Note: the PDK is modified. The flow below ran on IHP SG13G2 with a modified .lib file, in which the cells' delays, pin capacitances and power were randomly rescaled. The results are therefore not those of the original IHP SG13G2. The other PDK files (.lef, .gds, wire RC) are unchanged.

<file path="config.mk">
export PLATFORM = ihp-sg13g2
export DESIGN_NAME = char_spawner_flat
export DESIGN_NICKNAME = d
export VERILOG_FILES = /design/src/rtl/char_spawner_if.sv /design/src/rtl/char_spawner.sv /design/src/flat_wrapper.sv
export SDC_FILE = /design/constraint.sdc
export NUM_CORES = 1
export LEC_CHECK = 0
export ABC_CLOCK_PERIOD_IN_PS = 3200
export BUFFER_PORTS_ARGS = -buffer_cell sg13g2_buf_2
export CELL_PAD_IN_SITES_DETAIL_PLACEMENT = 1
export CELL_PAD_IN_SITES_GLOBAL_PLACEMENT = 1
export CORE_ASPECT_RATIO = 1.5
export CORE_UTILIZATION = 35
export CTS_BUF_LIST = sg13g2_buf_16
export DETAILED_ROUTE_END_ITERATION = 7
export LIB_FILES = /design/modified/sg13g2_stdcell_typ_1p20V_25C.lib
export PLACE_DENSITY = 0.66
export SETUP_SLACK_MARGIN = 0.02
export SLEW_MARGIN = 20
export SYNTH_ARGS = -nofsm -noshare
export SYNTH_HDL_FRONTEND = slang
export SYNTH_SLANG_ARGS = --single-unit
</file>
<file path="constraint.sdc">
create_clock -name clk -period 3.2 [get_ports clk]
set_input_delay 0.64 -clock clk [delete_from_list [all_inputs] [get_ports clk]]
set_output_delay 0.64 -clock clk [all_outputs]
set_load 0.05 [all_outputs]
</file>
<file path="src/rtl/char_spawner_if.sv">
// Spawn offer channel between the character spawner and the column-table writer.
// The master side drives the payload and valid; the slave side returns ready.
interface char_spawner_if #(
  parameter int COL_W = 6
) ();
  logic             spawn_valid;
  logic             spawn_ready;
  logic [7:0]       spawn_char;
  logic [COL_W-1:0] spawn_col;
  logic [2:0]       spawn_speed;

  modport master (
    output spawn_valid, spawn_char, spawn_col, spawn_speed,
    input  spawn_ready
  );

  modport slave (
    input  spawn_valid, spawn_char, spawn_col, spawn_speed,
    output spawn_ready
  );
endinterface

</file>
<file path="src/rtl/char_spawner.sv">
// Paced random spawner for falling characters: draws letter, column and speed from
// a Galois LFSR, skips busy columns and offers each spawn on a valid/ready channel.
module char_spawner #(
  parameter int          COLS             = 64,
  parameter logic [15:0] SEED             = 16'hACE1,
  parameter int          BASE_PERIOD      = 2500000,
  parameter int          PERIOD_STEP      = 150000,
  parameter int          MIN_PERIOD       = 400000,
  parameter int          SPAWNS_PER_LEVEL = 10,
  parameter int          MAX_TRIES        = 8
) (
  input  logic                clk,
  input  logic                reset,
  input  logic                en,
  input  logic [COLS-1:0]     col_busy,
  char_spawner_if.master      spawn,
  output logic [3:0]          level,
  output logic [15:0]         spawn_count,
  output logic [7:0]          drop_count
);

  localparam int          COL_W    = (COLS > 1) ? $clog2(COLS) : 1;
  localparam int          TRY_W    = $clog2(MAX_TRIES + 1);
  localparam int          LVL_W    = $clog2(SPAWNS_PER_LEVEL + 1);
  localparam logic [15:0] SEED_EFF = (SEED == 16'h0000) ? 16'h0001 : SEED;

  typedef enum logic [1:0] {
    ST_WAIT = 2'd0,
    ST_PICK = 2'd1,
    ST_HOLD = 2'd2
  } state_t;

  state_t             state_r;
  logic [15:0]        lfsr_r;
  logic [31:0]        timer_r;
  logic [TRY_W-1:0]   tries_r;
  logic [LVL_W-1:0]   lvl_cnt_r;
  logic [3:0]         level_r;
  logic [15:0]        spawn_count_r;
  logic [7:0]         drop_count_r;
  logic               valid_r;
  logic [7:0]         char_r;
  logic [COL_W-1:0]   col_r;
  logic [2:0]         speed_r;

  logic [COL_W-1:0]   cand_col_s;
  logic               cand_ok_s;
  logic [4:0]         low5_s;
  logic [7:0]         cand_char_s;
  logic [2:0]         raw_speed_s;
  logic [4:0]         speed_cap_s;
  logic [2:0]         cand_speed_s;
  logic [3:0]         next_level_s;
  logic               level_hit_s;

  function automatic logic [15:0] lfsr_step(input logic [15:0] v);
    lfsr_step = {1'b0, v[15:1]} ^ (v[0] ? 16'hB400 : 16'h0000);
  endfunction

  // max(MIN_PERIOD, BASE_PERIOD - lvl*PERIOD_STEP) without unsigned underflow
  function automatic logic [31:0] period_of(input logic [3:0] lvl);
    logic [31:0] sub;
    sub = 32'(lvl) * 32'(PERIOD_STEP);
    if ((sub + 32'(MIN_PERIOD)) >= 32'(BASE_PERIOD)) begin
      period_of = 32'(MIN_PERIOD);
    end else begin
      period_of = 32'(BASE_PERIOD) - sub;
    end
  endfunction

  // Candidate decode from the current LFSR value and level bookkeeping for an accept
  always_comb begin
    cand_col_s   = lfsr_r[15 -: COL_W];
    cand_ok_s    = (32'(cand_col_s) < 32'(COLS)) ? !col_busy[cand_col_s] : 1'b0;
    low5_s       = lfsr_r[4:0];
    cand_char_s  = 8'h61 + ((low5_s < 5'd26) ? {3'b000, low5_s} : {3'b000, low5_s - 5'd26});
    raw_speed_s  = (lfsr_r[7:5] == 3'd0) ? 3'd1 : lfsr_r[7:5];
    speed_cap_s  = {1'b0, level_r} + 5'd1;
    // raw speed is at most 7, so the capped result already respects the 3-bit range
    cand_speed_s = ({2'b00, raw_speed_s} < speed_cap_s) ? raw_speed_s : speed_cap_s[2:0];
    level_hit_s  = (lvl_cnt_r == LVL_W'(SPAWNS_PER_LEVEL - 1));
    next_level_s = (level_hit_s && (level_r != 4'd15)) ? (level_r + 4'd1) : level_r;
  end

  // Spawn sequencer: WAIT pacing, PICK attempts, HOLD until the consumer accepts
  always_ff @(posedge clk) begin
    if (reset) begin
      state_r       <= ST_WAIT;
      lfsr_r        <= SEED_EFF;
      timer_r       <= 32'(BASE_PERIOD) - 32'd1;
      tries_r       <= '0;
      lvl_cnt_r     <= '0;
      level_r       <= 4'd0;
      spawn_count_r <= 16'd0;
      drop_count_r  <= 8'd0;
      valid_r       <= 1'b0;
      char_r        <= 8'd0;
      col_r         <= '0;
      speed_r       <= 3'd0;
    end else begin
      if (en) begin
        lfsr_r <= lfsr_step(lfsr_r);
      end
      case (state_r)
        ST_WAIT: begin
          if (en) begin
            if (timer_r == 32'd0) begin
              state_r <= ST_PICK;
              tries_r <= '0;
            end else begin
              timer_r <= timer_r - 32'd1;
            end
          end
        end
        ST_PICK: begin
          if (en) begin
            if (cand_ok_s) begin
              col_r   <= cand_col_s;
              char_r  <= cand_char_s;
              speed_r <= cand_speed_s;
              valid_r <= 1'b1;
              state_r <= ST_HOLD;
            end else if (tries_r == TRY_W'(MAX_TRIES - 1)) begin
              if (drop_count_r != 8'hFF) begin
                drop_count_r <= drop_count_r + 8'd1;
              end
              timer_r <= period_of(level_r) - 32'd1;
              state_r <= ST_WAIT;
            end else begin
              tries_r <= tries_r + TRY_W'(1);
            end
          end
        end
        ST_HOLD: begin
          // the offer is never retracted, so en plays no part here
          if (valid_r && spawn.spawn_ready) begin
            valid_r       <= 1'b0;
            spawn_count_r <= spawn_count_r + 16'd1;
            lvl_cnt_r     <= level_hit_s ? '0 : (lvl_cnt_r + LVL_W'(1));
            level_r       <= next_level_s;
            timer_r       <= period_of(next_level_s) - 32'd1;
            state_r       <= ST_WAIT;
          end
        end
        default: begin
          state_r <= ST_WAIT;
          valid_r <= 1'b0;
        end
      endcase
    end
  end

  assign spawn.spawn_valid = valid_r;
  assign spawn.spawn_char  = char_r;
  assign spawn.spawn_col   = col_r;
  assign spawn.spawn_speed = speed_r;
  assign level             = level_r;
  assign spawn_count       = spawn_count_r;
  assign drop_count        = drop_count_r;

endmodule

</file>
<file path="src/flat_wrapper.sv">
// flat-port wrapper written by rule: the top's interface ports become plain ports
module char_spawner_flat 
#(
  parameter int          COLS             = 64,
  parameter logic [15:0] SEED             = 16'hACE1,
  parameter int          BASE_PERIOD      = 2500000,
  parameter int          PERIOD_STEP      = 150000,
  parameter int          MIN_PERIOD       = 400000,
  parameter int          SPAWNS_PER_LEVEL = 10,
  parameter int          MAX_TRIES        = 8
)
  (clk, reset, en, col_busy, level, spawn_count, drop_count, spawn_spawn_valid, spawn_spawn_char, spawn_spawn_col, spawn_spawn_speed, spawn_spawn_ready);
  char_spawner_if #(.COL_W(6)) spawn_i ();
  input  logic clk;
  input  logic reset;
  input  logic en;
  input  logic [COLS-1:0] col_busy;
  output logic [3:0] level;
  output logic [15:0] spawn_count;
  output logic [7:0] drop_count;
  output wire logic [$bits(spawn_i.spawn_valid)-1:0] spawn_spawn_valid;
  output wire logic [$bits(spawn_i.spawn_char)-1:0] spawn_spawn_char;
  output wire logic [$bits(spawn_i.spawn_col)-1:0] spawn_spawn_col;
  output wire logic [$bits(spawn_i.spawn_speed)-1:0] spawn_spawn_speed;
  input wire logic [$bits(spawn_i.spawn_ready)-1:0] spawn_spawn_ready;
  assign spawn_spawn_valid = spawn_i.spawn_valid;
  assign spawn_spawn_char = spawn_i.spawn_char;
  assign spawn_spawn_col = spawn_i.spawn_col;
  assign spawn_spawn_speed = spawn_i.spawn_speed;
  assign spawn_i.spawn_ready = spawn_spawn_ready;
  char_spawner #(.COLS(COLS), .SEED(SEED), .BASE_PERIOD(BASE_PERIOD), .PERIOD_STEP(PERIOD_STEP), .MIN_PERIOD(MIN_PERIOD), .SPAWNS_PER_LEVEL(SPAWNS_PER_LEVEL), .MAX_TRIES(MAX_TRIES)) u_core (.clk(clk), .reset(reset), .en(en), .col_busy(col_busy), .spawn(spawn_i), .level(level), .spawn_count(spawn_count), .drop_count(drop_count));
endmodule
</file>
<file path="ihp-sg13g2_excerpts/config.mk">
# From ihp-sg13g2/config.mk (excerpt)
# A value set with ?= is a default, which the design's own settings replace.
export DONT_USE_CELLS += \
sg13g2_lgcp_1 \
sg13g2_sighold \
sg13g2_slgcp_1 \
sg13g2_dfrbp_2
export IO_PLACER_V ?= Metal2
export IO_PLACER_H ?= Metal3
export MIN_ROUTING_LAYER    ?= Metal2
export MAX_ROUTING_LAYER    ?= Metal5
</file>
<file path="ihp-sg13g2_excerpts/tech.lef">
# From ihp-sg13g2/lef/sg13g2_tech.lef (excerpt)
LAYER Metal1
  TYPE ROUTING ;
  DIRECTION HORIZONTAL ;
  PITCH 0.42 ;
  WIDTH 0.16 ;
END Metal1
LAYER Metal2
  TYPE ROUTING ;
  DIRECTION VERTICAL ;
  PITCH 0.48 ;
  WIDTH 0.20 ;
END Metal2
LAYER Metal3
  TYPE ROUTING ;
  DIRECTION HORIZONTAL ;
  PITCH 0.42 ;
  WIDTH 0.20 ;
END Metal3
LAYER Metal4
  TYPE ROUTING ;
  DIRECTION VERTICAL ;
  PITCH 0.48 ;
  WIDTH 0.20 ;
END Metal4
LAYER Metal5
  TYPE ROUTING ;
  DIRECTION HORIZONTAL ;
  PITCH 0.42 ;
  WIDTH 0.20 ;
END Metal5
# From ihp-sg13g2/lef/sg13g2_stdcell.lef (excerpt)
SITE CoreSite
  CLASS CORE ;
  SIZE 0.48 BY 3.78 ;
END CoreSite
</file>
<file path="ihp-sg13g2_excerpts/setRC.tcl">
# From ihp-sg13g2/setRC.tcl (excerpt)
# kohm/um and pF/um, for estimates until the routed wires are extracted.
set_layer_rc -layer Metal2 -resistance 2.53519E-03 -capacitance 1.69121E-04
set_layer_rc -layer Metal3 -resistance 1.54329E-03 -capacitance 1.82832E-04
set_layer_rc -layer Metal4 -resistance 6.31424E-04 -capacitance 1.66454E-04
set_layer_rc -layer Metal5 -resistance 6.84051E-04 -capacitance 8.57431E-05
set_wire_rc -signal -resistance 2.07259E-03 -capacitance 1.73072E-04
set_wire_rc -clock -resistance 2.48603E-03 -capacitance 1.44812E-04
</file>
<file path="ihp-sg13g2_excerpts/modified/cells.lib">
/* modified .lib: these are not the original PDK's values */
/* An excerpt, not the whole library; the values are the modified ones that the flow read. Cells:
   for some kinds of gate, the type with the most total area after synthesis of run 1. Some cells of
   the worst setup path after layout of run 1 are included. Delay tables are given for some arcs of
   that path, cut to the rows and columns near its slews and loads. Further tables are examples,
   with their first few index points only. Other cells, attributes and tables are omitted. */
/* /design/modified/sg13g2_stdcell_typ_1p20V_25C.lib (modified) */
library (sg13g2_stdcell_typ_1p20V_25C) {
  delay_model : table_lookup;
  capacitive_load_unit (1,pf);
  leakage_power_unit : "1pW";
  time_unit : "1ns";
  voltage_unit : "1V";
  nom_voltage : 1.2;
  power_lut_template (POWER_7x7ds1) {
    variable_1 : input_transition_time;
    variable_2 : total_output_net_capacitance;
  }
  lu_table_template (TIMING_DELAY_7x7ds1) {
    variable_1 : input_net_transition;
    variable_2 : total_output_net_capacitance;
  }
  power_lut_template (passive_POWER_7x1ds1) {
    variable_1 : input_transition_time;
  }
  cell (sg13g2_a21oi_1) {
    area : 9.072;
    cell_leakage_power : 95.0159;
    pin (Y) {
      direction : "output";
      function : "!((A1*A2)+B1)";
      timing () {
        related_pin : "A1";
        timing_sense : negative_unate;
        timing_type : combinational;
        cell_rise (TIMING_DELAY_7x7ds1) {
          index_1 ("0.0186, 0.0966");
          index_2 ("0.001, 0.0234");
          values ( \
            "0.0516012, 0.196573", \
            "0.0799126, 0.232278" \
          );
        }
      }
      internal_power () {
        related_pin : "B1";
        rise_power (POWER_7x7ds1) {
          index_1 ("0.0186, 0.0966, 0.174");
          index_2 ("0.001, 0.0234");
          values ( \
            "0.0024914, 0.00298849", \
            "0.00242536, 0.00271201", \
            "0.00259645, 0.00262697" \
          );
        }
      }
    }
    pin (A1) {
      direction : "input";
      capacitance : 0.00268239;
    }
    pin (A2) {
      direction : "input";
      capacitance : 0.00271405;
    }
    pin (B1) {
      direction : "input";
      capacitance : 0.00256168;
    }
  }
  cell (sg13g2_and2_1) {
    area : 9.072;
    cell_leakage_power : 116.969;
    pin (X) {
      direction : "output";
      function : "(A*B)";
      timing () {
        related_pin : "A";
        timing_sense : positive_unate;
        timing_type : combinational;
        cell_rise (TIMING_DELAY_7x7ds1) {
          index_1 ("0.0186, 0.0966, 0.174");
          index_2 ("0.001, 0.0234");
          values ( \
            "0.0543639, 0.110767", \
            "0.0807595, 0.137961", \
            "0.098081, 0.15596" \
          );
        }
      }
    }
    pin (A) {
      direction : "input";
      capacitance : 0.00195777;
    }
    pin (B) {
      direction : "input";
      capacitance : 0.00195281;
    }
  }
  cell (sg13g2_buf_1) {
    area : 7.2576;
    cell_leakage_power : 95.9758;
    pin (X) {
      direction : "output";
      function : "A";
      timing () {
        related_pin : "A";
        timing_sense : positive_unate;
        timing_type : combinational;
        cell_fall (TIMING_DELAY_7x7ds1) {
          index_1 ("0.0966, 0.174, 0.3294");
          index_2 ("0.001, 0.0234, 0.039");
          values ( \
            "0.106852, 0.17767, 0.221356", \
            "0.131776, 0.20433, 0.248152", \
            "0.165906, 0.243236, 0.28694" \
          );
        }
      }
    }
    pin (A) {
      direction : "input";
      capacitance : 0.00190125;
    }
  }
  cell (sg13g2_dfrbpq_1) {
    area : 48.9888;
    cell_leakage_power : 459.464;
    pin (Q) {
      direction : "output";
      function : "IQ";
      timing () {
        related_pin : "CLK";
        timing_sense : non_unate;
        timing_type : rising_edge;
        cell_rise (TIMING_DELAY_7x7ds1) {
          index_1 ("0.0186, 0.0966, 0.174");
          index_2 ("0.039, 0.0648, 0.108");
          values ( \
            "0.278116, 0.353579, 0.479098", \
            "0.318291, 0.393378, 0.51898", \
            "0.345105, 0.420181, 0.545744" \
          );
        }
      }
    }
    pin (CLK) {
      direction : "input";
      capacitance : 0.00252041;
      internal_power () {
        rise_power (passive_POWER_7x1ds1) {
          index_1 ("0.0186, 0.0966, 0.174");
          values ( \
            "0.0220936, 0.021321, 0.0213738" \
          );
        }
      }
    }
    pin (D) {
      direction : "input";
      capacitance : 0.00129185;
    }
    pin (RESET_B) {
      direction : "input";
      capacitance : 0.00462886;
    }
    ff (IQ,IQN) {
      clear : "RESET_B'";
      clocked_on : "CLK";
      next_state : "D";
    }
  }
  cell (sg13g2_inv_1) {
    area : 5.4432;
    cell_leakage_power : 42.2121;
    pin (Y) {
      direction : "output";
      function : "!(A)";
      timing () {
        related_pin : "A";
        timing_sense : negative_unate;
        timing_type : combinational;
        cell_rise (TIMING_DELAY_7x7ds1) {
          index_1 ("0.0186, 0.0966, 0.174");
          index_2 ("0.001, 0.0234");
          values ( \
            "0.0211816, 0.0874438", \
            "0.0410284, 0.1312", \
            "0.0509431, 0.165861" \
          );
        }
      }
    }
    pin (A) {
      direction : "input";
      capacitance : 0.00275275;
    }
  }
  cell (sg13g2_mux2_1) {
    area : 18.144;
    pin (X) {
      direction : "output";
      function : "(!S*A0)+(S*A1)";
      timing () {
        related_pin : "A0";
        timing_sense : positive_unate;
        timing_type : combinational;
        cell_rise (TIMING_DELAY_7x7ds1) {
          index_1 ("0.0186, 0.0966, 0.174");
          index_2 ("0.001, 0.0234");
          values ( \
            "0.0676534, 0.128128", \
            "0.0980647, 0.158824", \
            "0.118759, 0.180283" \
          );
        }
      }
    }
    pin (A0) {
      direction : "input";
      capacitance : 0.00230786;
    }
    pin (A1) {
      direction : "input";
      capacitance : 0.00239423;
    }
    pin (S) {
      direction : "input";
      capacitance : 0.00419176;
    }
  }
  cell (sg13g2_mux4_1) {
    area : 38.1024;
    cell_leakage_power : 395.229;
    pin (X) {
      direction : "output";
      function : "(A0*(!S0*!S1))+(A1*(S0*!S1))+(A2*(!S0*S1))+(A3*(S0*S1))";
    }
    pin (A0) {
      direction : "input";
      capacitance : 0.00230939;
    }
    pin (A1) {
      direction : "input";
      capacitance : 0.00229058;
    }
    pin (A2) {
      direction : "input";
      capacitance : 0.00230827;
    }
    pin (A3) {
      direction : "input";
      capacitance : 0.00235953;
    }
    pin (S0) {
      direction : "input";
      capacitance : 0.00684649;
    }
    pin (S1) {
      direction : "input";
      capacitance : 0.00416498;
    }
  }
  cell (sg13g2_nand2_1) {
    area : 7.2576;
    cell_leakage_power : 59.3093;
    pin (Y) {
      direction : "output";
      function : "!(A*B)";
      timing () {
        related_pin : "B";
        timing_sense : negative_unate;
        timing_type : combinational;
        cell_fall (TIMING_DELAY_7x7ds1) {
          index_1 ("0.0186, 0.0966");
          index_2 ("0.001, 0.0234, 0.039");
          values ( \
            "0.0266463, 0.097413, 0.145813", \
            "0.0453677, 0.125446, 0.174441" \
          );
        }
      }
      internal_power () {
        related_pin : "B";
        rise_power (POWER_7x7ds1) {
          index_1 ("0.0186, 0.0966, 0.174");
          index_2 ("0.001, 0.0234");
          values ( \
            "0.00239769, 0.00257904", \
            "0.00221017, 0.00241171", \
            "0.00235317, 0.00233591" \
          );
        }
      }
    }
    pin (A) {
      direction : "input";
      capacitance : 0.00196243;
    }
    pin (B) {
      direction : "input";
      capacitance : 0.00202512;
    }
  }
  cell (sg13g2_nor2_1) {
    area : 7.2576;
    cell_leakage_power : 68.8265;
    pin (Y) {
      direction : "output";
      function : "!(A+B)";
    }
    pin (A) {
      direction : "input";
      capacitance : 0.00243254;
    }
    pin (B) {
      direction : "input";
      capacitance : 0.00233525;
    }
  }
  cell (sg13g2_nor4_1) {
    area : 10.8864;
    pin (Y) {
      direction : "output";
      function : "!(A+B+C+D)";
      timing () {
        related_pin : "B";
        timing_sense : negative_unate;
        timing_type : combinational;
        cell_rise (TIMING_DELAY_7x7ds1) {
          index_1 ("0.0966, 0.174");
          index_2 ("0.001, 0.0234, 0.039");
          values ( \
            "0.133314, 0.396025, 0.576189", \
            "0.149739, 0.416609, 0.59715" \
          );
        }
      }
    }
    pin (A) {
      direction : "input";
      capacitance : 0.0023894;
    }
    pin (B) {
      direction : "input";
      capacitance : 0.0024024;
    }
    pin (C) {
      direction : "input";
      capacitance : 0.00237786;
    }
    pin (D) {
      direction : "input";
      capacitance : 0.00226607;
    }
  }
  cell (sg13g2_o21ai_1) {
    area : 9.072;
    cell_leakage_power : 111.443;
    pin (Y) {
      direction : "output";
      function : "!((A1+A2)*B1)";
      timing () {
        related_pin : "A1";
        timing_sense : negative_unate;
        timing_type : combinational;
        cell_rise (TIMING_DELAY_7x7ds1) {
          index_1 ("0.0186, 0.0966");
          index_2 ("0.001, 0.0234");
          values ( \
            "0.0795414, 0.266116", \
            "0.113464, 0.304678" \
          );
        }
      }
    }
    pin (A1) {
      direction : "input";
      capacitance : 0.00229265;
    }
    pin (A2) {
      direction : "input";
      capacitance : 0.00227161;
    }
    pin (B1) {
      direction : "input";
      capacitance : 0.00218255;
    }
  }
  cell (sg13g2_or2_1) {
    area : 9.072;
    cell_leakage_power : 78.1286;
    pin (X) {
      direction : "output";
      function : "(A+B)";
      timing () {
        related_pin : "A";
        timing_sense : positive_unate;
        timing_type : combinational;
        cell_rise (TIMING_DELAY_7x7ds1) {
          index_1 ("0.0186, 0.0966");
          index_2 ("0.001, 0.0234");
          values ( \
            "0.0496027, 0.10766", \
            "0.0823068, 0.140825" \
          );
        }
      }
    }
    pin (A) {
      direction : "input";
      capacitance : 0.00214781;
    }
    pin (B) {
      direction : "input";
      capacitance : 0.00199849;
    }
  }
  cell (sg13g2_tiehi) {
    area : 7.2576;
    cell_leakage_power : 38.9043;
    pin (L_HI) {
      direction : "output";
      function : "1";
    }
  }
  cell (sg13g2_xnor2_1) {
    area : 14.5152;
    cell_leakage_power : 183.081;
    pin (Y) {
      direction : "output";
      function : "!(A^B)";
      timing () {
        related_pin : "A";
        timing_sense : non_unate;
        timing_type : combinational;
        cell_rise (TIMING_DELAY_7x7ds1) {
          index_1 ("0.0186, 0.0966, 0.174");
          index_2 ("0.001, 0.0234, 0.039");
          values ( \
            "0.041885, 0.14354, 0.212787", \
            "0.0630921, 0.168309, 0.237837", \
            "0.0762663, 0.189703, 0.259831" \
          );
        }
      }
    }
    pin (A) {
      direction : "input";
      capacitance : 0.00393525;
    }
    pin (B) {
      direction : "input";
      capacitance : 0.00356182;
    }
  }
}
</file>
The following results are with the modified .lib, not the original.
# The excerpt's cells in the synthesized netlist of run 1
synth_cells_by_type:
  columns: ["cell", "count", "area_um2"]
  rows:
  - ["dfrbpq_1", 102, 4996.9]
  - ["nand2_1", 109, 791.1]
  - ["a21oi_1", 87, 789.3]
  - ["mux4_1", 18, 685.8]
  - ["nor2_1", 93, 675.0]
  - ["o21ai_1", 71, 644.1]
  - ["xnor2_1", 35, 508.0]
  - ["buf_1", 53, 384.7]
  - ["nor4_1", 23, 250.4]
  - ["and2_1", 24, 217.7]
  - ["inv_1", 23, 125.2]
  - ["or2_1", 13, 117.9]
  - ["mux2_1", 5, 90.7]
  - ["tiehi", 1, 7.3]
  - ["types not in the excerpt (22)", 297, 3241.7]
  - ["total", 954, 13525.7]

# Cell delays on the worst setup path of the routed design of run 1
# Extracted parasitics: loads include the wires, and delays are computed at the effective capacitance, not at the whole load.
layout_path_start:
  kind: "reg-to-reg"
  launch_clock_arrival_ns: 0.2660
layout_path_arcs:
  columns: ["cell", "arc", "edges", "input_wire_delay_ns", "input_slew_ns", "output_load_pF", "arc_delay_ns", "t_out_ns"]
  rows:
  - ["dfrbpq_1", "CLK -> Q", "rise -> rise", 0.0000, 0.0320, 0.0399, 0.2869, 0.5529]
  - ["buf_2", "A -> X", "rise -> rise", 0.0013, 0.1752, 0.0836, 0.3015, 0.8557]
  - ["mux4_1", "S0 -> X", "rise -> rise", 0.0024, 0.2207, 0.0044, 0.1857, 1.0438]
  - ["mux2_1", "A0 -> X", "rise -> rise", 0.0000, 0.0378, 0.0032, 0.0811, 1.1250]
  - ["nor2_1", "B -> Y", "rise -> fall", 0.0000, 0.0285, 0.0044, 0.0324, 1.1574]
  - ["a221oi_1", "A2 -> Y", "fall -> rise", 0.0000, 0.0491, 0.0104, 0.2356, 1.3931]
  - ["a21oi_1", "A2 -> Y", "rise -> fall", 0.0002, 0.2111, 0.0121, 0.1745, 1.5677]
  - ["nor4_1", "B -> Y", "fall -> rise", 0.0002, 0.1174, 0.0130, 0.2790, 1.8470]
  - ["nor2_1", "A -> Y", "rise -> fall", 0.0003, 0.2648, 0.0339, 0.2186, 2.0659]
  - ["buf_1", "A -> X", "fall -> fall", 0.0012, 0.1583, 0.0308, 0.2197, 2.2867]
  - ["buf_1", "A -> X", "fall -> fall", 0.0002, 0.1276, 0.0165, 0.1661, 2.4530]
  - ["o21ai_1", "A1 -> Y", "fall -> rise", 0.0001, 0.0764, 0.0027, 0.1192, 2.5723]
  - ["nand2_1", "B -> Y", "rise -> fall", 0.0000, 0.0883, 0.0034, 0.0520, 2.6243]
  - ["a21oi_1", "A1 -> Y", "fall -> rise", 0.0000, 0.0364, 0.0025, 0.0679, 2.6922]
layout_path_end:
  arrival_time_ns: 2.6923
  required_ns: 3.3318
  setup_slack_ns: 0.6395

The following results are with the modified .lib, not the original.
==> reports/metrics.csv, run 1 <==
stage;metric;value;unit
placement;I/O Buffers;112;
synth;top cell type's share of synthesized area;36.94;%
floorplan;die height;275.8;um
cts;hold_buf cts;0;
sta;Min Hold Slack;0.2711;ns
placement;Placer Congestion;0.5976;
worst_setup_path;CP Cell Sequence;buf_2, mux4_1, mux2_1, nor2_1, a221oi_1, a21oi_1, nor4_1, nor2_1, buf_1, buf_1, o21ai_1, nand2_1, a21oi_1;
worst_setup_path;Largest stage delay, worst path;0.30;ns
sta;Max-slew headroom;84.74;%
grt;initial antenna violation count;0;
cells_and_area;# diodes;0;
pwr;Cell Int Power;0.005208;W
sta;final count of pins violating max slew;0;
outcome;violated checks;fanout limit;
cts;worst skew pair latency;0.27;ns
synth;top-count cell post-synth;nand2_1;
worst_setup_path;flop-to-flop setup slack;0.64;ns
cells_and_area;area delta synth->final;17.00;%
worst_setup_path;Setup crit start kind;flop;
synth;ranking of synthesized cells by area;dfrbpq_1, nand2_1, a21oi_1, mux4_1, nor2_1;
synth;commonest cells in the netlist;nand2_1, dfrbpq_1, nor2_1;
cts;Clock transition at path regs;0.03;ns
worst_setup_path;kind of end point of the critical path;flop;
cells_and_area;cell area after layout;15830;sq um
cts;H-tree Lvls;4;
sta;RSZ-0062 raised after global routing;no;
floorplan;# rows;63;
pwr;peak supply drop;10180;uV
floorplan;Initial Util;35.54;%
synth;Mapped Area;13530;sq um
cts;Post-CTS Setup Inserts;0;
pwr;Sw Ratio;8.195;%
worst_setup_path;Crit Path Category;flop to flop;
sta;highest clock rate;390.5;MHz
placement;Cell Area, Placed;15000;sq um
drt;via count;7275;
sta;max-fanout violation count;1;
worst_setup_path;Slowest cell on crit path;buf_2;
flow_run;Max-Cap Viols;0;
floorplan;# IOs;114;
sta;Setup Skew;0.008528;ns
floorplan;Core ar.;38060;sq um
synth;synthesized area per cell;14.18;sq um
drt;DR WL/cell;28.23;um
sta;crit path time final;2.561;ns
drt;vias per cell;6.119;
synth;main combinational cell family by area after synthesis;simple AND/OR/NAND/NOR gates;
worst_setup_path;crit-path max FO;8;
sta;final setup violation count;0;
synth;Syn Inst Count;954;
sta;fin crit share;80.02;%
pwr;sequential fraction of design power;60.9;%
drt;Iter 0 DRT Violations;470;
grt;first-pass GRT wire length;52340;um
hold_path;min-delay worst type;flop to flop;
cts;CTS resizes;0;
worst_setup_path;Largest delay share family, worst path;buffers and inverters;
drt;iteration count of the initial detailed-routing pass;5;
pwr;switching power;0.0004650;W
drt;drc violations;0;
cells_and_area;fraction of layout cells with a size suffix above 1;11.61;%
floorplan;die area;53920;sq um
synth;top_reg_cell synth;dfrbpq_1;
grt;vias in the first global route;7633;
worst_setup_path;worst path arrival time;2.69;ns
outcome;status;finished with violations;
synth;Syn. warnings;1;
cts;CTS Buffer Depth;2;
synth;Seq/Total Area, Yosys;36.94;%
synth;post-synthesis xor/xnor area fraction;4.615;%
sta;final setup TNS;0;ns
grt;remaining global-route overflow;0;
worst_setup_path;CP Data Required Time;3.33;ns
grt;largest net degree at the start of global routing;17;
pwr;P per Cell Area;358.6;nW/um^2
cts;Num CTS Buffers;17;
worst_setup_path;worst path buffer plus inverter count;3;
sta;slew at the pin closest to its max-slew limit;0.3826;ns
synth;Simple-Gate Fraction of Synth Area;28.57;%
placement;DP Wirelength;27180;um
synth;Compound-Gate Fraction of Synth Area;15.92;%
pwr;Pleak;936.2;nW
grt;GRT Total Usage;8.353;%
pwr;combinational group share of total power;4.4;%
synth;post-synth top area cell;dfrbpq_1;
floorplan;tap cell count;0;
sta;Final Hold Vio Count;0;
synth;Seq cells post-synth;102;
cts;Clock Sinks;102;
pwr;clock share of power;34.7;%
cts;CTS root buffer;buf_16;
cells_and_area;count of nets after finishing;1249;
floorplan;width of the die;195.5;um
synth;mux share of post-synthesis cell area;5.741;%
synth;synth unique cells;36;
drt;drt total wl;33570;um
cts;CTS tree;built;
drt;post-route ant nets;0;
-- worst min-delay path: stages, from the launching register on --
cell	delay (ns)
dfrbpq_1	0.19
nand2_1	0.03
a21oi_1	0.03
-- placed cells by master, fill, tap and decap left out, drive strengths merged --
cell type / Yosys / final
o21ai: 71 / 71
or2: 13 / 13
nand3b: 4 / 4
tielo: 1 / 1
tiehi: 1 / 102
xor2: 8 / 8
and3: 8 / 8
nand3: 46 / 46
and2: 24 / 24
or3: 5 / 5
buf: 99 / 223
nand2: 109 / 109
mux2: 5 / 5
nor4: 23 / 23
nor3: 37 / 37
nor2b: 26 / 26
nand4: 13 / 13
nand2b: 39 / 39
a21o: 19 / 19
and4: 6 / 6
a22oi: 16 / 16
a21oi: 88 / 88
mux4: 18 / 18
xnor2: 35 / 35
dfrbpq: 102 / 102
a221oi: 20 / 20
nor2: 94 / 94
inv: 24 / 34
-- routing by layer --
layer | vias up | GRT usage (%) | wire length, um
Metal5 | - | 0 | 21
Metal4 | 2 | 0.1635 | 1312
Metal3 | 151 | 11.94 | 13700
Metal2 | 3359 | 22.50 | 18540
Metal1 | 3763 | - | -
-- state kept, by name, indices dropped and copies added, names as in the netlist --
| name | flops |
|---|---|
| u_core.timer_r | 32 |
| u_core.lfsr_r | 16 |
| u_core.spawn_count | 16 |
| u_core.drop_count | 8 |
| u_core.spawn.spawn_char | 6 |
| u_core.spawn.spawn_col | 6 |
| u_core.level | 4 |
| u_core.lvl_cnt_r | 4 |
| u_core.tries_r | 4 |
| u_core.spawn.spawn_speed | 3 |
| u_core.state_r | 2 |
| u_core.spawn.spawn_valid | 1 |
-- cells by family after synthesis --
group,count (synthesis)
buffers and inverters,123
XOR/XNOR,43
AO/OA/AOI/OAI,214
flip-flops,102
other,2
multiplexers,23
AND/OR/NAND/NOR,447
-- power groups by stage --
stage               clock (W)  combinational (W)  sequential [W]
floorplan                   0           0.000181         0.00348
global placement            0           0.000243         0.00349
detailed placement          0           0.000246         0.00349
CTS                   0.00200           0.000247         0.00346
global route          0.00205           0.000269         0.00346
finish                0.00197           0.000248         0.00346
-- worst paths after layout --
path / endpoint / cells past startpoint / startpoint
worst min-delay path: u_core.timer_r[31]$_SDFFE_PP0P_ / 2 / u_core.timer_r[31]$_SDFFE_PP0P_
worst max-delay path: u_core.timer_r[24]$_SDFFE_PP0P_ / 13 / u_core.lfsr_r[12]$_SDFFE_PP0P_
worst min register to register: u_core.timer_r[31]$_SDFFE_PP0P_ / 2 / u_core.timer_r[31]$_SDFFE_PP0P_
worst max register to register: u_core.timer_r[24]$_SDFFE_PP0P_ / 13 / u_core.lfsr_r[12]$_SDFFE_PP0P_
-- cell type report --
cell class,count,area (sq um)
fill,2796,22240
multi-input combinational,727,7419
timing repair buffer,206,1704
inverter,24,132.5
clock buffer,17,771.1
clock inverter,10,54.43
tie,103,747.5
sequential,102,4997
-- stage by stage --
step	std cells	utilization [%]	setup WS (ns)	power [W]
final	1189	41.57	0.6395	0.005674
after global routing	1189	41.57	0.3136	0.005773
after CTS	1189	41.57	0.5392	0.005705
after detailed placement	1162	39.41	0.5103	0.003739
after global placement	1162	39.41	0.5259	0.003735
after floorplan	1055	-	1.082	0.003661
No activity file was read; power rests on OpenSTA's default activity.
==> inputs of run 2 (changes only) <==
--- a/config.mk
+++ b/config.mk
@@ -5,7 +5,7 @@
 export SDC_FILE = /design/constraint.sdc
 export NUM_CORES = 1
 export LEC_CHECK = 0
-export ABC_CLOCK_PERIOD_IN_PS = 3200
+export ABC_CLOCK_PERIOD_IN_PS = 2700
 export BUFFER_PORTS_ARGS = -buffer_cell sg13g2_buf_2
 export CELL_PAD_IN_SITES_DETAIL_PLACEMENT = 1
 export CELL_PAD_IN_SITES_GLOBAL_PLACEMENT = 1
==> constraint.sdc (replaced) <==
create_clock -name clk -period 2.7 [get_ports clk]
set_input_delay 0.54 -clock clk [delete_from_list [all_inputs] [get_ports clk]]
set_output_delay 0.54 -clock clk [all_outputs]
set_load 0.05 [all_outputs]
The following results are with the modified .lib, not the original.
==> run 2 against run 1 <==
  * The flow still finishes with violations (fanout limit)
  * Core utilization rose by 0.21 points
  * Register-to-register slack got worse by 0.27 ns
  * Sequential cell count did not move
  * Worst setup slack got worse by 0.27 ns
  * Total power rose by 19%
  * Non-clock buffer count rose by 8
  * First-iteration DRC count fell by 5.3%
  * Critical path type unchanged
==> reports/metrics.csv, run 2 (same netlist as run 1, synthesis figures left out) <==
stage;metric;value;unit;change
drt;iteration count of the initial detailed-routing pass;5;;unchanged
drt;Iter 0 DRT Violations;445;;was 470
sta;final setup violation count;0;;unchanged
sta;slew at the pin closest to its max-slew limit;0.3871;ns;was 0.3826 ns
cells_and_area;area delta synth->final;17.59;%;was 17.00%
floorplan;tap cell count;0;;unchanged
cells_and_area;max reg flops;32;;unchanged
grt;initial antenna violation count;0;;unchanged
outcome;violated checks;fanout limit;;unchanged
grt;first-pass GRT wire length;52630;um;was 52340 um
grt;largest net degree at the start of global routing;17;;unchanged
drt;post-route ant nets;0;;unchanged
drt;Metal4 routed WL;1158;um;was 1312 um
cells_and_area;Biggest register;u_core.timer_r;;unchanged
placement;Placer Congestion;0.5891;;was 0.5976
sta;crit path time final;2.327;ns;was 2.561 ns
cts;Clock Sinks;102;;unchanged
cts;CTS resizes;0;;unchanged
sta;Final Hold Vio Count;0;;unchanged
cells_and_area;fraction of layout cells with a size suffix above 1;12.03;%;was 11.61%
drt;via count;7227;;was 7275
drt;vias per cell;6.038;;was 6.119
floorplan;die height;275.8;um;unchanged
pwr;Pleak;937.1;nW;was 936.2 nW
sta;highest clock rate;429.8;MHz;was 390.5 MHz
worst_setup_path;CP Data Required Time;2.85;ns;was 3.33 ns
floorplan;Initial Util;35.54;%;unchanged
cells_and_area;Layout Utilization;41.78;%;was 41.57%
cts;Clock transition at path regs;0.03;ns;about the same
drt;DR WL/cell;28.00;um;was 28.23 um
sta;Max-slew headroom;84.56;%;was 84.74%
floorplan;# IOs;114;;unchanged
pwr;P per Cell Area;423.1;nW/um^2;was 358.6 nW/um^2
drt;Metal2 WL;18740;um;was 18540 um
sta;max-fanout violation count;1;;unchanged
drt;drt total wl;33520;um;was 33570 um
floorplan;Core ar.;38060;sq um;unchanged
drt;drc violations;0;;unchanged
grt;GRT Total Usage;8.405;%;was 8.353%
cts;Num CTS Buffers;17;;unchanged
hold_path;min-delay worst type;flop to flop;;unchanged
worst_setup_path;Setup crit start kind;flop;;unchanged
cells_and_area;cell area after layout;15910;sq um;was 15830 sq um
grt;vias in the first global route;7600;;was 7633
cells_and_area;count of nets after finishing;1257;;was 1249
cts;H-tree Lvls;4;;unchanged
cells_and_area;leading cell types in the layout, fill and taps excluded;buf_2, nand2_1, dfrbpq_1, tiehi, buf_1;;was buf_2, nand2_1, dfrbpq_1, tiehi, nor2_1
sta;final setup TNS;0;ns;unchanged
sta;fin crit share;86.17;%;was 80.02%
pwr;Final Power;0.006729;W;was 0.005674 W
worst_setup_path;worst path arrival time;2.47;ns;was 2.69 ns
floorplan;die area;53920;sq um;unchanged
sta;Setup Skew;0.007834;ns;was 0.008528 ns
outcome;status;finished with violations;;unchanged
cts;worst skew pair latency;0.27;ns;about the same
placement;Cell Area, Placed;15070;sq um;was 15000 sq um
pwr;peak supply drop;10900;uV;was 10180 uV
placement;DP Wirelength;27220;um;was 27180 um
cells_and_area;most common cell after layout, fill and taps aside;buf_2;;unchanged
worst_setup_path;crit-path max FO;8;;unchanged
drt;wire length on Metal3;13620;um;was 13700 um
cells_and_area;# diodes;0;;unchanged
cts;CTS tree;built;;unchanged
sta;final count of pins violating max slew;0;;unchanged
worst_setup_path;kind of end point of the critical path;flop;;unchanged
worst_setup_path;Crit Path Category;flop to flop;;unchanged
flow_run;Max-Cap Viols;0;;unchanged
cts;hold_buf cts;0;;unchanged
floorplan;width of the die;195.5;um;unchanged
cts;CTS root buffer;buf_16;;unchanged
grt;remaining global-route overflow;0;;unchanged
placement;I/O Buffers;112;;unchanged
sta;RSZ-0062 raised after global routing;no;;unchanged
cts;CTS Buffer Depth;2;;unchanged
floorplan;# rows;63;;unchanged
cts;Post-CTS Setup Inserts;0;;unchanged
[run 2: metal layers]
layer	share of wire, %	track usage (%)	vias up
Metal3	41	11.74	132
Metal4	3.5	0.3759	2
Metal5	0.0060	0	-
Metal1	-	-	3772
Metal2	56	22.79	3321
[run 2: worst max-delay path, stage by stage (launching register included)]
cell,delay (ns)
dfrbpq_1,0.37
buf_1,0.29
mux4_1,0.24
mux4_1,0.16
o21ai_1,0.10
a221oi_1,0.06
a21oi_1,0.15
buf_1,0.18
and3_1,0.20
buf_1,0.21
mux2_1,0.17
and2_1,0.07
[run 2: worst paths after layout]
kind | startpoint | end | slack (ns) | depth (start not counted)
max | u_core.lfsr_r[12]$_SDFFE_PP0P_ | u_core.spawn.spawn_char[2]$_SDFFE_PP0P_ | 0.37 | 11
min | u_core.timer_r[31]$_SDFFE_PP0P_ | u_core.timer_r[31]$_SDFFE_PP0P_ | 0.28 | 2
min reg2reg | u_core.timer_r[31]$_SDFFE_PP0P_ | u_core.timer_r[31]$_SDFFE_PP0P_ | 0.28 | 2
max reg2reg | u_core.lfsr_r[12]$_SDFFE_PP0P_ | u_core.spawn.spawn_char[2]$_SDFFE_PP0P_ | 0.37 | 11
[run 2: power breakdown]
part / switching [W] / internal [W]
registers: 0.0000191 / 0.00408
clock network: 0.000435 / 0.00190
logic: 0.0000999 / 0.000194
total: 0.000554 / 0.00617
[run 2: metrics by stage]
stage          setup WS [ns]  hold WS (ns)  std cells
4_1_cts               0.1873        0.2663       1197
6_report              0.3735        0.2771       1197
3_5_place_dp          0.2091        0.2704       1170
2_1_floorplan         0.5817        0.2452       1055
5_1_grt              0.09402        0.2787       1197
3_3_place_gp          0.2787        0.2534       1170
[run 2: layout make-up]
class	count	area, sq um
Fill cell	2775	22160
Multi-Input combinational cell	727	7434
Sequential cell	102	4997
Timing Repair Buffer	214	1769
Clock buffer	17	771.1
Tie cell	103	747.5
Inverter	24	132.5
Clock inverter	10	54.43
==> inputs of run 3 (changes only) <==
--- a/config.mk
+++ b/config.mk
@@ -5,6 +5,7 @@
 export SDC_FILE = /design/constraint.sdc
 export NUM_CORES = 1
 export LEC_CHECK = 0
+export ABC_AREA = 1
 export ABC_CLOCK_PERIOD_IN_PS = 2700
 export BUFFER_PORTS_ARGS = -buffer_cell sg13g2_buf_2
 export CELL_PAD_IN_SITES_DETAIL_PLACEMENT = 1
@@ -12,9 +13,10 @@
 export CORE_ASPECT_RATIO = 1.5
 export CORE_UTILIZATION = 35
 export CTS_BUF_LIST = sg13g2_buf_16
+export CTS_CLUSTER_SIZE = 6
 export DETAILED_ROUTE_END_ITERATION = 7
 export LIB_FILES = /design/modified/sg13g2_stdcell_typ_1p20V_25C.lib
-export PLACE_DENSITY = 0.66
+export PLACE_DENSITY = 0.68
 export SETUP_SLACK_MARGIN = 0.02
 export SLEW_MARGIN = 20
 export SYNTH_ARGS = -nofsm -noshare
The following results are with the modified .lib, not the original.
==> run 3 against run 2 <==
  * Sequential share of layout area increased by 0.25 points
  * Worst hold slack improved by 0.021 ns
  * Routed wire length decreased by 6.4%
  * Non-clock buffer count decreased by 41
  * Area after synthesis decreased by 1.0%
  * Synthesized cell count increased by 16%
  * Total power increased by 0.76%
  * Largest power group unchanged
  * Combinational power increased by 6%
  * The flow still finishes with violations (fanout limit)
  * Clock skew decreased by 0.0020 ns
  * Sequential power about the same
==> reports/metrics.csv, run 3 <==
stage;metric;value;unit;change
outcome;status;finished with violations;;unchanged
outcome;violated checks;fanout limit;;unchanged
drt;Metal2 WL;18510;um;was 18740 um
sta;Setup Skew;0.005827;ns;was 0.007834 ns
drt;drt total wl;31380;um;was 33520 um
sta;highest clock rate;466.8;MHz;was 429.8 MHz
pwr;Cell Int Power;0.006190;W;was 0.006174 W
placement;Placer Congestion;0.5646;;was 0.5891
pwr;Final Power;0.006780;W;was 0.006729 W
drt;Iter 0 DRT Violations;436;;was 445
synth;top cell type's share of synthesized area;37.33;%;was 36.94%
floorplan;Core ar.;37350;sq um;was 38060 sq um
sta;RSZ-0062 raised after global routing;no;;unchanged
worst_setup_path;crit-path max FO;7;;was 8
synth;synthesized area per cell;12.06;sq um;was 14.18 sq um
grt;largest net degree at the start of global routing;17;;unchanged
pwr;combinational group share of total power;4.6;%;was 4.4%
sta;crit path time final;2.142;ns;was 2.327 ns
sta;final setup TNS;0;ns;unchanged
floorplan;# IOs;114;;unchanged
synth;Seq/Total Area, Yosys;37.33;%;was 36.94%
cts;CTS Buffer Depth;2;;unchanged
cells_and_area;Biggest register;u_core.timer_r;;unchanged
synth;Mapped Area;13380;sq um;was 13530 sq um
synth;Seq cells post-synth;102;;unchanged
cells_and_area;area delta synth->final;17.89;%;was 17.59%
grt;remaining global-route overflow;0;;unchanged
grt;first-pass GRT wire length;49920;um;was 52630 um
placement;DP Wirelength;25890;um;was 27220 um
floorplan;die area;53440;sq um;was 53920 sq um
cts;CTS tree;built;;unchanged
sta;final count of pins violating max slew;0;;unchanged
synth;synth unique cells;35;;was 36
placement;I/O Buffers;112;;unchanged
cts;Clock transition at path regs;0.03;ns;about the same
synth;ranking of synthesized cells by area;dfrbpq_1, nand2_1, nand3_1, inv_1, o21ai_1;;was dfrbpq_1, nand2_1, a21oi_1, mux4_1, nor2_1
pwr;Sw Ratio;8.698;%;was 8.237%
cts;CTS root buffer;buf_16;;unchanged
synth;Syn. warnings;1;;unchanged
drt;Metal4 routed WL;802;um;was 1158 um
hold_path;min-delay worst type;flop to flop;;unchanged
worst_setup_path;start point of the critical path;u_core.state_r[1]$_SDFFE_PP0P_;;was u_core.lfsr_r[12]$_SDFFE_PP0P_
synth;post-synth top area cell;dfrbpq_1;;unchanged
grt;GRT Total Usage;7.955;%;was 8.405%
cells_and_area;cell area after layout;15780;sq um;was 15910 sq um
cts;CTS resizes;0;;unchanged
pwr;peak supply drop;17410;uV;was 10900 uV
drt;via count;7366;;was 7227
cts;Post-CTS Setup Inserts;0;;unchanged
synth;commonest cells in the netlist;nand2_1, inv_1, nand3_1;;was nand2_1, dfrbpq_1, nor2_1
drt;vias per cell;5.448;;was 6.038
synth;top_reg_cell synth;dfrbpq_1;;unchanged
pwr;switching power;0.0005897;W;was 0.0005543 W
cells_and_area;most common cell after layout, fill and taps aside;nand2_1;;was buf_2
pwr;sequential fraction of design power;61.0;%;was 60.9%
sta;max-fanout violation count;1;;unchanged
pwr;P per Cell Area;429.7;nW/um^2;was 423.1 nW/um^2
sta;final setup violation count;0;;unchanged
cts;worst skew pair latency;0.27;ns;about the same
cts;H-tree Lvls;4;;unchanged
cells_and_area;# diodes;0;;unchanged
hold_path;Worst Hold Launch;u_core.timer_r[2]$_SDFFE_PP1P_;;was u_core.timer_r[31]$_SDFFE_PP0P_
grt;initial antenna violation count;0;;unchanged
drt;iteration count of the initial detailed-routing pass;4;;was 5
drt;wire length on Metal3;12070;um;was 13620 um
cts;hold_buf cts;0;;unchanged
sta;fin crit share;79.35;%;was 86.17%
worst_setup_path;worst path arrival time;2.29;ns;was 2.47 ns
pwr;clock share of power;34.4;%;was 34.7%
worst_setup_path;CP Data Required Time;2.85;ns;about the same
floorplan;die height;274.5;um;was 275.8 um
drt;DR WL/cell;23.21;um;was 28.00 um
worst_setup_path;kind of end point of the critical path;flop;;unchanged
cts;Clock Sinks;102;;unchanged
cells_and_area;Filler cells;2902;;was 2775
cells_and_area;count of nets after finishing;1412;;was 1257
sta;slew at the pin closest to its max-slew limit;0.2567;ns;was 0.3871 ns
worst_setup_path;Reg2Reg Launch Point;u_core.state_r[1]$_SDFFE_PP0P_;;was u_core.lfsr_r[12]$_SDFFE_PP0P_
floorplan;# rows;62;;was 63
synth;Syn Inst Count;1110;;was 954
floorplan;tap cell count;0;;unchanged
synth;top-count cell post-synth;nand2_1;;unchanged
cells_and_area;leading cell types in the layout, fill and taps excluded;nand2_1, inv_1, nand3_1;;was buf_2, nand2_1, dfrbpq_1, tiehi, buf_1
sta;Min Hold Slack;0.2983;ns;was 0.2771 ns
cells_and_area;Layout Utilization;42.25;%;was 41.78%
grt;vias in the first global route;7724;;was 7600
sta;Final Hold Vio Count;0;;unchanged
worst_setup_path;Crit Path Category;flop to flop;;unchanged
floorplan;width of the die;194.7;um;was 195.5 um
sta;Max-slew headroom;89.76;%;was 84.56%
flow_run;Max-Cap Viols;0;;unchanged
cells_and_area;max reg flops;32;;unchanged
pwr;Pleak;882.5;nW;was 937.1 nW
floorplan;Initial Util;35.84;%;was 35.54%
cells_and_area;fraction of layout cells with a size suffix above 1;13.02;%;was 12.03%
cts;Num CTS Buffers;17;;unchanged
drt;drc violations;0;;unchanged
placement;Cell Area, Placed;14950;sq um;was 15070 sq um
drt;post-route ant nets;0;;unchanged
worst_setup_path;Setup crit start kind;flop;;unchanged
[run 3: cell families after synthesis]
group / Yosys count / synth area share, %
and+or+nand+nor: 612 / 38.39
buffers and inverters: 234 / 12.25
AOI/OAI and AO/OA: 144 / 10.18
DFF: 102 / 37.33
xor gates and xnor gates: 16 / 1.735
other: 2 / 0.1084
[run 3: area by class of cell]
| cell class | count | area, sq um | share of cell area (%) |
|---|---|---|---|
| clock inverter | 10 | 54.43 | 0.3449 |
| multi-input combinational | 772 | 6733 | 42.67 |
| sequential | 102 | 4997 | 31.67 |
| clock buffer | 17 | 771.1 | 4.887 |
| tie | 103 | 747.5 | 4.737 |
| timing repair buffer | 173 | 1464 | 9.279 |
| inverter | 175 | 1012 | 6.416 |
[run 3: path summary, 6_finish.rpt]
kind                                endpoint  slack, ns  cells after the start
max          u_core.timer_r[22]$_SDFFE_PP0P_       0.56                     20
min           u_core.timer_r[2]$_SDFFE_PP1P_       0.30                      2
max reg2reg  u_core.timer_r[22]$_SDFFE_PP0P_       0.56                     20
min reg2reg   u_core.timer_r[2]$_SDFFE_PP1P_       0.30                      2
[run 3: power by group through the flow]
stage               sequential (W)  clock (W)  combinational, W
global route               0.00413    0.00244          0.000349
detailed placement         0.00418          0          0.000309
CTS                        0.00413    0.00237          0.000310
finish                     0.00413    0.00233          0.000311
global placement           0.00417          0          0.000307
floorplan                  0.00416          0          0.000211
[run 3: layer usage]
metal	GRT usage, %	share of wire [%]
Metal5	0	0
Metal4	0.05742	2.6
Metal2	22.19	59
Metal3	10.87	38
[run 3: critical path, stage by stage (launching register included)]
cell	delay, ns
dfrbpq_1	0.21
inv_1	0.12
nand2_1	0.18
nand2_2	0.11
buf_1	0.20
o21ai_1	0.10
inv_1	0.05
nand3_1	0.07
nor2_2	0.13
nand4_1	0.17
nor2_2	0.10
nand2_2	0.06
nor2_2	0.14
nand2_2	0.09
inv_4	0.04
nand2_2	0.04
inv_4	0.03
nand2_1	0.06
nand2_1	0.03
nand3_1	0.06
inv_1	0.04
[run 3: stage by stage]
step | worst slack (ns) | cells
final | 0.5577 | 1352
after global routing | 0.2788 | 1352
after CTS | 0.5609 | 1352
after detailed placement | 0.5330 | 1325
after global placement | 0.5419 | 1325
after floorplan | 0.8300 | 1211
